$ cat src/rtl/muldiv_divider.sv
// muldiv_divider: iterative RV64M integer divider (DIV, DIVU, REM, REMU).
// Computes one quotient bit per cycle with a restoring algorithm. Divide by
// zero and signed overflow skip the iteration and go straight to writeback.
// The result goes directly to the register-bank write port.
//
// Ports:
//   clk, rst_n       clock (rising edge), asynchronous active-low reset
//   start            request, sampled only in IDLE
//   op               00 DIV, 01 DIVU, 10 REM, 11 REMU
//   dividend/divisor rs1/rs2 values, captured on accept
//   rd               destination register, captured on accept
//   flush            abort; returns to IDLE on the next edge
//   busy             high while not IDLE (core stall)
//   wen/wa/wd        register-bank write port; wen pulses for one cycle
//
// Optional feature (macro DIV_EARLY_OUT_EN): when |dividend| < |divisor| and
// divisor != 0, skip the iteration. The quotient is 0 and the remainder is
// the dividend.
module muldiv_divider #(
  parameter int WIDTH = 64,
  parameter int DEPTH = 32,
  localparam int AW = $clog2(DEPTH),
  localparam int CW = $clog2(WIDTH + 1)
) (
  input  logic             clk,
  input  logic             rst_n,
  input  logic             start,
  input  logic [1:0]       op,
  input  logic [WIDTH-1:0] dividend,
  input  logic [WIDTH-1:0] divisor,
  input  logic [AW-1:0]    rd,
  input  logic             flush,
  output logic             busy,
  output logic             wen,
  output logic [AW-1:0]    wa,
  output logic [WIDTH-1:0] wd
);

  typedef enum logic [1:0] {IDLE, CALC, WB} state_t;

  state_t           state;
  logic [CW-1:0]    cnt;
  logic [WIDTH-1:0] quo;
  logic [WIDTH-1:0] rem;
  logic [WIDTH-1:0] dvs;
  logic [AW-1:0]    rd_q;
  logic             is_rem;
  logic             neg_res;
  logic             wen_q;

  logic             a_neg;
  logic             b_neg;
  logic [WIDTH-1:0] mag_a;
  logic [WIDTH-1:0] mag_b;
  logic             div_zero;
  logic             ovf;
  logic             early_out;
  logic             special;
  logic [WIDTH-1:0] special_res;

  logic [WIDTH:0]   shifted;
  logic [WIDTH:0]   diff;
  logic             fits;
  logic [WIDTH-1:0] rem_nxt;
  logic [WIDTH-1:0] quo_nxt;
  logic [WIDTH-1:0] res_mag;
  logic [WIDTH-1:0] res_final;

  // Accept-time decode. The magnitudes work for the most negative value as
  // well: its negation keeps the same bit pattern, which is the correct
  // unsigned magnitude.
  always_comb begin
    a_neg       = ~op[0] & dividend[WIDTH-1];
    b_neg       = ~op[0] & divisor[WIDTH-1];
    mag_a       = a_neg ? -dividend : dividend;
    mag_b       = b_neg ? -divisor : divisor;
    div_zero    = (divisor == '0);
    ovf         = ~op[0] & (dividend == {1'b1, {(WIDTH-1){1'b0}}}) & (divisor == '1);
`ifdef DIV_EARLY_OUT_EN
    early_out   = (mag_a < mag_b) & ~div_zero;
`else
    early_out   = 1'b0;
`endif
    special     = div_zero | ovf | early_out;
    special_res = '0;
    if (div_zero)
      special_res = op[1] ? dividend : '1;
    else if (ovf)
      special_res = op[1] ? '0 : dividend;
    else if (early_out)
      special_res = op[1] ? dividend : '0;
  end

  // One restoring step. The partial remainder is always below the divisor,
  // so WIDTH+1 bits hold the shifted value and the sign of the trial
  // subtraction.
  always_comb begin
    shifted   = {rem, quo[WIDTH-1]};
    diff      = shifted - {1'b0, dvs};
    fits      = ~diff[WIDTH];
    rem_nxt   = fits ? diff[WIDTH-1:0] : shifted[WIDTH-1:0];
    quo_nxt   = {quo[WIDTH-2:0], fits};
    res_mag   = is_rem ? rem_nxt : quo_nxt;
    res_final = neg_res ? -res_mag : res_mag;
  end

  // Control FSM and datapath registers. flush overrides every state.
  always_ff @(posedge clk or negedge rst_n) begin
    if (!rst_n) begin
      state   <= IDLE;
      cnt     <= '0;
      quo     <= '0;
      rem     <= '0;
      dvs     <= '0;
      rd_q    <= '0;
      is_rem  <= 1'b0;
      neg_res <= 1'b0;
      wen_q   <= 1'b0;
      wa      <= '0;
      wd      <= '0;
    end else if (flush) begin
      state <= IDLE;
      cnt   <= '0;
      wen_q <= 1'b0;
    end else begin
      case (state)
        IDLE: begin
          wen_q <= 1'b0;
          if (start) begin
            rd_q    <= rd;
            is_rem  <= op[1];
            neg_res <= op[1] ? a_neg : (a_neg ^ b_neg);
            if (special) begin
              state <= WB;
              wen_q <= (rd != '0);
              wa    <= rd;
              wd    <= special_res;
            end else begin
              state <= CALC;
              cnt   <= CW'(WIDTH);
              quo   <= mag_a;
              rem   <= '0;
              dvs   <= mag_b;
            end
          end
        end
        CALC: begin
          quo <= quo_nxt;
          rem <= rem_nxt;
          cnt <= cnt - CW'(1);
          if (cnt == CW'(1)) begin
            state <= WB;
            wen_q <= (rd_q != '0);
            wa    <= rd_q;
            wd    <= res_final;
          end
        end
        WB: begin
          state <= IDLE;
          wen_q <= 1'b0;
        end
        default: begin
          state <= IDLE;
          wen_q <= 1'b0;
        end
      endcase
    end
  end

  assign busy = (state != IDLE);
  // A flush during WB must block the write in that same cycle.
  assign wen  = wen_q & ~flush;

endmodule

$ cat config.mk
export PLATFORM = asap7
export DESIGN_NAME = muldiv_divider
export DESIGN_NICKNAME = d
export VERILOG_FILES = /design/src/rtl/muldiv_divider.sv
export SDC_FILE = /design/constraint.sdc
export NUM_CORES = 1
export LEC_CHECK = 0
export ABC_AREA = 1
export BUFFER_PORTS_ARGS = -buffer_cell BUFx2_ASAP7_75t_R
export CORE_MARGIN = 3
export CORE_UTILIZATION = 63
export CORNER = BC
export CTS_CLUSTER_SIZE = 40
export DETAILED_ROUTE_END_ITERATION = 6
export GPL_TIMING_DRIVEN = 0
export PLACE_DENSITY = 0.95
export SLEW_MARGIN = 20
export SYNTH_ARGS = -nofsm -noshare
export SYNTH_HDL_FRONTEND = slang
export SYNTH_SLANG_ARGS = --single-unit
$ cat constraint.sdc
# times in ps, capacitances in fF
create_clock -name clk -period 630 [get_ports clk]
set_clock_uncertainty 15 [all_clocks]
set_input_delay 63 -clock clk [delete_from_list [all_inputs] [get_ports clk]]
set_output_delay 63 -clock clk [all_outputs]
set_load 0.5 [all_outputs]
==> impl_metrics.ini, run 1 <==
[placement]
gp_congestion = 0.739
placed_area_um2 = 536
io_buffers = 208
dp.final_hpwl_um = 13100
dp_cells = 5100

[setup_path]
start_kind = register
r2r_start = quo[63]$_DFFE_PN0P_
r2r.worst_path.cells = 26
crit_start = quo[63]$_DFFE_PN0P_
cp-end-kind = register
required_ps = 673
r2r_end = wd[52]$_DFFE_PN0P_
critPathMaxFanout = 10
arrival_ps = 582
worstSetupPathType = reg -> reg
rrSetupSlack_ps = 91

[drt]
routed_wirelength_um = 15500
vias = 43151
wl_m4_um = 3000
drcViolationCount = 0
dr.first_iter.drc_count = 1059
ant_nets = 0
first_pass_iters = 7
avgViaCountPerCell = 8.38
detail_route.wl_per_cell_um = 3.00
wl_m2_um = 3910
wl_m3_um = 7430

[synthesis]
ys_seq_elements = 278
syn_area_um2 = 500
synth_area_leaders = DFFASRHQNx1 (21%), OAI21x1 (13%), NAND2x1 (10%), NOR2x1 (10%), AOI21x1 (8.2%)
yosys_warnings = 1
netlist.area_leader.share = 0.211
syn_inst = 4354
synth.largest_area_cell = DFFASRHQNx1
synth_ff_type = DFFASRHQNx1
synth_area_per_cell_um2 = 0.115
async_flop_share = 1.00
synth_cell_types = 45
ys_seq_area_frac = 0.211

[clocking]
cts_tree = done
clk_path_buf_depth = 3
clock-sinks = 278
cts_setup_buffers = 0
cts_root_buf = BUFx8
clkTransAtPathRegs_ps = 17
clkLatencyLatePin_ps = 73
cts_made_buffers = 18
htreeDepth = 1

[flow_run]
cap_violations = 0

[sta]
maxSlewHeadroom = 0.198
final-setup-viol-count = 0
tns_ps = 0
min_period_ps = 539
rsz0062_at_grt = no
worstMarginPinSlew_ps = 257
drv_slew = 0
period_share = 0.856
max_freq_mhz = 1850
hold_slack_ps = 2.76
finalHoldViolations = 0

[floorplanning]
io_pins = 210
die_width_um = 34.2
coreArea_um2 = 782
rows = 103
die_h_um = 34.2
dieArea_mm2 = 0.00117
start_util = 0.639

[power]
p_leak_uw = 0.322
cellPowerDensity_mw_per_mm2 = 9070
peakVddDrop_v = 0.00469

[global_route]
grt_pass1_vias = 37937
grt_overflow_total = 0
grt_pass1_wl_um = 22000
grt_max_degree = 88
grt_util_all_layers = 0.152

[layout]
num_antenna_cells = 0
nNetsFinal = 5017
area_growth_pct = 8.89
final_cell_mix = NAND2x1 (597), NOR2x1 (589), OAI21x1 (556)
layout_commonest_cell = NAND2x1
fin_area_um2 = 544
drive_gt1_frac = 0.220
nFillCells = 3602
final_cells = 5147

[status]
run_status = finished clean

[worst_hold_path]
worstHoldStart = divisor[55]
hold_depth = 3
holdCritPathClass = in -> reg
hold_end = dvs[55]$_DFFE_PN0P_
timing repair:
item	CTS	global route
resized for setup	0	0
hold buffers	15	0
hold endpoints to repair	71	0
critical path, stage by stage (launching register included):
cell	delay (ps)
DFFASRHQNx1	40
BUFx2	24
INVx1	15
NOR2x1	13
FAx1	17
BUFx2	27
OAI21x1	12
AOI21x1	19
NAND2x1	11
AOI21x1	12
OAI21x1	12
AOI21x1	25
NOR3x2	28
BUFx6f	26
BUFx3	25
OAI21x1	17
OAI21x1	13
AOI21x1	16
NOR2x1	22
NAND2x1	20
NOR2x1	17
NAND2x1	12
NOR2x1	11
AOI21x1	18
AND2x2	19
OAI21x1	9
NAND2x1	10
worst max path at each step:
| stage | slack (ps) | cells after the start | end |
|---|---|---|---|
| finish | 91 | 26 | wd[52]$_DFFE_PN0P_ |
| floorplan | 166 | 25 | wd[28]$_DFFE_PN0P_ |
| global route | 79 | 26 | wd[52]$_DFFE_PN0P_ |
| CTS | 107 | 25 | wd[28]$_DFFE_PN0P_ |
| global placement | 80 | 22 | quo[62]$_DFFE_PN0P_ |
| detailed placement | 78 | 22 | quo[62]$_DFFE_PN0P_ |
cell type report:
class	instances	area, um^2	share of cell area
Inverter	542	23.9	0.0439
Timing Repair Buffer	226	17.3	0.0318
Buffer	216	18.1	0.0333
Multi-Input combinational cell	3317	352	0.647
Clock buffer	20	5.89	0.0108
Tie cell	278	12.2	0.0223
Tap cell	258	7.52	0.0138
Sequential cell	278	105	0.194
Clock inverter	12	1.57	0.00289
registers in the layout (all words and copies together) (netlist names):
register	cells
state	2
rem	64
rd_q	5
wa	5
neg_res	1
quo	64
dvs	64
wen_q	1
is_rem	1
wd	64
cnt	7
stage by stage:
| stage | total power (uW) | worst slack (ps) | util |
|---|---|---|---|
| 2_1_floorplan | 3770 | 166 | - |
| 3_3_place_gp | 4260 | 79.7 | 0.683 |
| 3_5_place_dp | 4310 | 77.5 | 0.685 |
| 4_1_cts | 4860 | 107 | 0.696 |
| 5_1_grt | 5030 | 79.0 | 0.696 |
| 6_report | 4940 | 90.8 | 0.696 |
routing by layer:
layer	global-route usage	vias up	part of all wire
M1	-	14966	-
M2	0.301	22563	0.25
M3	0.316	4814	0.48
M4	0.0656	738	0.19
M5	0.0592	68	0.069
M6	0.00115	2	0.0033
M7	0.000383	-	0.00026
synth_stat cells, drive strengths merged (4+ instances only):
cell and n:
AOI21 353, NAND3 27, AND3 117, INV 542
AO22 47, AND2 164, OAI22 32, XNOR2 75
OA21 90, AO32 21, OAI21 556, OA22 4
OR5 5, DFFASRHQN 278, XOR2 197, AO21 299
AND5 22, AO31 19, OR4 16, OR2 8
AOI22 8, NAND2 614, NOR2 605, AND4 25
BUF 216, NOR3 7
cell families (layout without fill, tap and decap cells):
group / count (synthesis) / in the layout / share of synthesized area
fa+ha+maj: 1 / 1 / 0.000408
compound gates: 1431 / 1431 / 0.322
flops: 278 / 278 / 0.211
simple gates: 1613 / 1613 / 0.295
buf+inv: 758 / 1016 / 0.0841
other cells: 1 / 278 / 0.0000875
xor+xnor: 272 / 272 / 0.0875
where the power goes:
| group | internal (uW) | switching [uW] |
|---|---|---|
| logic | 1250 | 2020 |
| clock network | 278 | 283 |
| registers | 871 | 235 |
Note: power is estimated with default switching activity, not from simulation.
==> run 2, diff against run 1 <==
--- a/config.mk
+++ b/config.mk
@@ -13,7 +13,7 @@
 export CTS_CLUSTER_SIZE = 40
 export DETAILED_ROUTE_END_ITERATION = 6
 export GPL_TIMING_DRIVEN = 0
-export PLACE_DENSITY = 0.95
+export PLACE_DENSITY_LB_ADDON = 0.08
 export SLEW_MARGIN = 20
 export SYNTH_ARGS = -nofsm -noshare
 export SYNTH_HDL_FRONTEND = slang
==> run 2 against run 1 <==
  * Count of clock-buffer cells in the layout increased by 5
  * First-iteration DRC count decreased by 27%
  * Sequential power about the same
  * Non-clock buffer count increased by 5
  * Sequential cell count unchanged
  * Wire length increased by 1.7%
  * Worst setup slack got worse by 4.6 ps
  * Worst hold slack improved by 2.2 ps
  * Die area unchanged
==> impl_metrics.ini, run 2 (same netlist as run 1, synthesis figures left out) <==
[status]
run_status = finished clean

[sta]
period_share = 0.863
timing.final.ws_setup_ps = 86.3
max_freq_mhz = 1840
rsz0062_at_grt = no
final-setup-viol-count = 0
tns_ps = 0
hold_slack_ps = 4.92
maxSlewHeadroom = 0.210
worstMarginPinSlew_ps = 253
min_period_ps = 544
finalHoldViolations = 0
drv_slew = 0

[clocking]
cts_tree = done
cts_resized = 0
hold_buffers = 20
clkTransAtPathRegs_ps = 15
clkLatencyLatePin_ps = 73
cts_made_buffers = 18
htreeDepth = 1
cts_root_buf = BUFx8
clk_path_buf_depth = 3
clock-sinks = 278
cts_setup_buffers = 0

[worst_hold_path]
holdCritPathClass = in -> reg
hold_end = dvs[50]$_DFFE_PN0P_
worstHoldStart = divisor[50]
hold_depth = 3

[drt]
drcViolationCount = 0
first_pass_iters = 6
detail_route.wl_per_cell_um = 3.05
vias = 41935
routed_wirelength_um = 15700
avgViaCountPerCell = 8.14
dr.first_iter.drc_count = 774
ant_nets = 0

[layout]
layout_commonest_cell = NAND2x1
nFillCells = 4806
num_antenna_cells = 0
area_growth_pct = 8.87
drive_gt1_frac = 0.221
multi_input_area_um2 = 352
fin_area_um2 = 544
ff_latch_area_um2 = 105
final_cell_mix = NAND2x1 (597), NOR2x1 (589), OAI21x1 (556)
nNetsFinal = 5022

[power]
seqPwrFrac = 0.224
cellPowerDensity_mw_per_mm2 = 9040
p_sw_uw = 2500
p_clk_frac = 0.113
p_sw_frac = 0.508
peakVddDrop_v = 0.00417
power_frac_comb = 0.662
finalPower_uw = 4920
p_int_uw = 2420
p_leak_uw = 0.322

[setup_path]
r2r_end = wd[52]$_DFFE_PN0P_
critPathMaxFanout = 10
start_kind = register
arrival_ps = 585
r2r.worst_path.cells = 26
required_ps = 671
cp-end-kind = register
crit_path_top_delay_cell = DFFASRHQNx1
r2r_start = quo[63]$_DFFE_PN0P_
max_stage_delay_ps = 39
rrSetupSlack_ps = 86
worstSetupPathType = reg -> reg

[flow_run]
cap_violations = 0

[floorplanning]
rows = 103
die_h_um = 34.2
io_pins = 210
start_util = 0.639
coreArea_um2 = 782
die_width_um = 34.2
dieArea_mm2 = 0.00117

[global_route]
grt_overflow_total = 0
grt_pass1_vias = 36041
grt_pass1_wl_um = 22200
grt_max_degree = 75
grt_util_all_layers = 0.156

[placement]
dp.final_hpwl_um = 13500
gp_congestion = 0.722
io_buffers = 208
place_worst_setup_slack_ps = 73.6
placed_area_um2 = 536
-- run 2: cell types whose count changed in the layout (fill, tap and decap cells not counted), sizes merged --
cell	before	now
INV	552	548
CKINVDC	2	0
BUF	462	472
-- run 2: area by class of cell --
cell class / count / share of cell area
Multi-Input combinational cell: 3317 / 0.648
Timing Repair Buffer: 231 / 0.0325
Tie cell: 278 / 0.0223
Sequential cell: 278 / 0.194
Clock buffer: 25 / 0.0120
Inverter: 542 / 0.0439
Buffer: 216 / 0.0333
Clock inverter: 6 / 0.000857
Tap cell: 258 / 0.0138
-- run 2: critical path, delay by kind of cell (launching register included) --
family | cells | cell delay, ps
AOI/OAI and AO/OA | 10 | 152
adders and majority gates | 1 | 17
buffers and inverters | 5 | 118
DFF | 1 | 39
and+or+nand+nor | 10 | 165
-- run 2: how the worst max path moves through the flow --
stage / from / end / cells after the start
detailed placement: divisor[0] / quo[62]$_DFFE_PN0P_ / 22
global placement: divisor[0] / quo[62]$_DFFE_PN0P_ / 22
floorplan: quo[63]$_DFFE_PN0P_ / wd[28]$_DFFE_PN0P_ / 25
CTS: quo[63]$_DFFE_PN0P_ / wd[52]$_DFFE_PN0P_ / 26
global route: quo[63]$_DFFE_PN0P_ / wd[52]$_DFFE_PN0P_ / 26
finish: quo[63]$_DFFE_PN0P_ / wd[52]$_DFFE_PN0P_ / 26
-- run 2: routing by layer --
metal / share of wire / wire length, um / vias up / track usage
M2: 0.31 / 4880 / 22559 / 0.345
M5: 0.042 / 667 / 36 / 0.0371
M1: - / - / 14975 / -
M6: 0.0013 / 21 / 4 / 0
M4: 0.19 / 2930 / 417 / 0.0738
M3: 0.46 / 7210 / 3944 / 0.304
M7: 0.00057 / 9 / - / 0.000718
-- run 2: power groups by stage --
stage | Clock [uW] | Combinational (uW) | Sequential [uW]
after detailed placement | 0 | 3200 | 1110
after global placement | 0 | 3180 | 1120
after CTS | 555 | 3210 | 1100
after floorplan | 0 | 2710 | 1060
final | 558 | 3260 | 1100
after global routing | 576 | 3350 | 1110
-- run 2: stage by stage --
stage / utilization / instances
floorplan: - / 4631
global placement: 0.683 / 5097
detailed placement: 0.685 / 5100
CTS: 0.695 / 5151
global route: 0.695 / 5151
finish: 0.695 / 5151
==> run 3, diff against run 2 <==
--- a/config.mk
+++ b/config.mk
@@ -10,6 +10,7 @@
 export CORE_MARGIN = 3
 export CORE_UTILIZATION = 63
 export CORNER = BC
+export CTS_BUF_LIST = BUFx4_ASAP7_75t_R BUFx8_ASAP7_75t_R BUFx16f_ASAP7_75t_R
 export CTS_CLUSTER_SIZE = 40
 export DETAILED_ROUTE_END_ITERATION = 6
 export GPL_TIMING_DRIVEN = 0
==> run 3 against run 2 <==
  * Wire length hardly changed
  * Count of clock-buffer cells in the layout shrank 2
  * Die area did not move
  * Sequential cell count unchanged
  * Register-to-register slack got worse by 3 ps
  * First-iteration DRC count increased by 5.4%
  * Final area is essentially flat
  * Critical endpoint unchanged
  * Largest cell class unchanged
  * Largest power group unchanged
==> impl_metrics.ini, run 3 (same netlist as run 1, synthesis figures left out) <==
[global_route]
grt_util_all_layers = 0.156
gr-usage-m2 = 0.344
grt_pass1_vias = 36018
m3_usage = 0.304
grt_use_m4 = 0.0742
grt_overflow_total = 0
grt_pass1_wl_um = 22100
grt_max_degree = 75
top_usage_layer = M2

[drt]
wl_m4_um = 2890
avgViaCountPerCell = 8.16
wl_m2_um = 4910
routed_wirelength_um = 15700
dr.first_iter.drc_count = 816
wl_m3_um = 7220
drcViolationCount = 0
ant_nets = 0
vias = 42007
first_pass_iters = 4
detail_route.wl_per_cell_um = 3.05

[power]
p_sw_uw = 2500
power_frac_comb = 0.664
p_int_uw = 2400
seqPwrFrac = 0.225
p_leak_uw = 0.322
peakVddDrop_v = 0.00419
p_clk_frac = 0.111
cellPowerDensity_mw_per_mm2 = 9020
p_sw_frac = 0.510

[placement]
placed_area_um2 = 536
dp_cells = 5100
dp.final_hpwl_um = 13500
place_worst_setup_slack_ps = 73.6
io_buffers = 208
gp_congestion = 0.722

[floorplanning]
io_pins = 210
rows = 103
dieArea_mm2 = 0.00117
die_h_um = 34.2
die_width_um = 34.2
coreArea_um2 = 782
start_util = 0.639

[layout]
drive_gt1_frac = 0.221
area_growth_pct = 8.81
layout_commonest_cell = NAND2x1
nNetsFinal = 5022
fin_area_um2 = 544
num_antenna_cells = 0
final_cell_mix = NAND2x1 (597), NOR2x1 (589), OAI21x1 (556)
nFillCells = 4815
final_cells = 5151

[clocking]
clkLatencyLatePin_ps = 73
clk_path_buf_depth = 3
cts_resized = 0
clkTransAtPathRegs_ps = 15
cts_root_buf = BUFx8
clock-sinks = 278
htreeDepth = 1
cts_made_buffers = 18
cts_tree = done

[flow_run]
cap_violations = 0

[setup_path]
cp-end-kind = register
arrival_ps = 587
worstSetupPathType = reg -> reg
required_ps = 671
critPathMaxFanout = 10
start_kind = register

[sta]
worstMarginPinSlew_ps = 264
maxSlewHeadroom = 0.175
min_period_ps = 547
hold_slack_ps = 4.44
drv_slew = 0
period_share = 0.868
rsz0062_at_grt = no
finalHoldViolations = 0
timing.final.ws_setup_ps = 83.3
max_freq_mhz = 1830
tns_ps = 0
final-setup-viol-count = 0

[status]
run_status = finished clean

[worst_hold_path]
holdCritPathClass = in -> reg
run 3: cell count changes in the layout (fill, tap and decap cells not counted):
cell	previous run	this run
BUFx2	376	373
BUFx4	3	6
BUFx12	2	0
INVx2	12	14
run 3: final cells by class:
type	count	area, um^2	share of cell area
inverters	542	23.9	0.0440
flip-flops and latches	278	105	0.194
repair buffers	231	17.7	0.0325
multi-input cells	3317	352	0.648
well taps	258	7.52	0.0138
clock inverters	8	0.583	0.00107
plain buffers	216	18.1	0.0333
clock buffers	23	6.14	0.0113
tie cells	278	12.2	0.0224
run 3: what timing repair did:
item | in CTS | in global routing
hold endpoints to repair | 77 | 0
setup buffers | 0 | 0
hold buffers | 20 | 0
run 3: critical path, cell delays in order (launching register included):
cell and delay (ps):
DFFASRHQNx1 39, BUFx2 23, INVx1 15, NOR2x1 12
FAx1 17, BUFx2 27, OAI21x1 12, AOI21x1 19
NAND2x1 11, AOI21x1 13, OAI21x1 12, AOI21x1 25
NOR3x2 29, BUFx6f 26, BUFx3 25, OAI21x1 17
OAI21x1 13, AOI21x1 17, NOR2x1 23, NAND2x1 21
NOR2x1 17, NAND2x1 13, NOR2x1 10, AOI21x1 17
AND2x2 19, OAI21x1 9, NAND2x1 10
run 3: metal layers:
metal | share of wire | vias to the layer above
M1 | - | 14975
M2 | 0.31 | 22660
M3 | 0.46 | 3894
M4 | 0.18 | 435
M5 | 0.042 | 39
M6 | 0.0022 | 4
M7 | 0.00057 | -
run 3: stage by stage:
stage | util | total power, uW
2_1_floorplan | - | 3770
3_5_place_dp | 0.685 | 4310
6_report | 0.695 | 4910
5_1_grt | 0.695 | 5030
3_3_place_gp | 0.683 | 4300
4_1_cts | 0.695 | 4860
run 3: power groups by stage:
stage               combinational (uW)  clock [uW]  sequential [uW]
floorplan                         2710           0             1060
global placement                  3180           0             1120
detailed placement                3200           0             1110
CTS                               3210         540             1100
global route                      3350         561             1110
finish                            3260         543             1100
run 3: final timing paths:
kind	depth (start not counted)	from	slack, ps	to
setup / recovery	26	quo[63]$_DFFE_PN0P_	83	wd[52]$_DFFE_PN0P_
hold / removal	3	rd[0]	4	rd_q[0]$_DFFE_PN0P_
setup reg to reg	26	quo[63]$_DFFE_PN0P_	83	wd[52]$_DFFE_PN0P_
hold reg to reg	1	wd[7]$_DFFE_PN0P_	25	wd[7]$_DFFE_PN0P_
max in group asynchronous	6	rst_n	393	dvs[58]$_DFFE_PN0P_
min in group asynchronous	3	rst_n	10	wd[30]$_DFFE_PN0P_
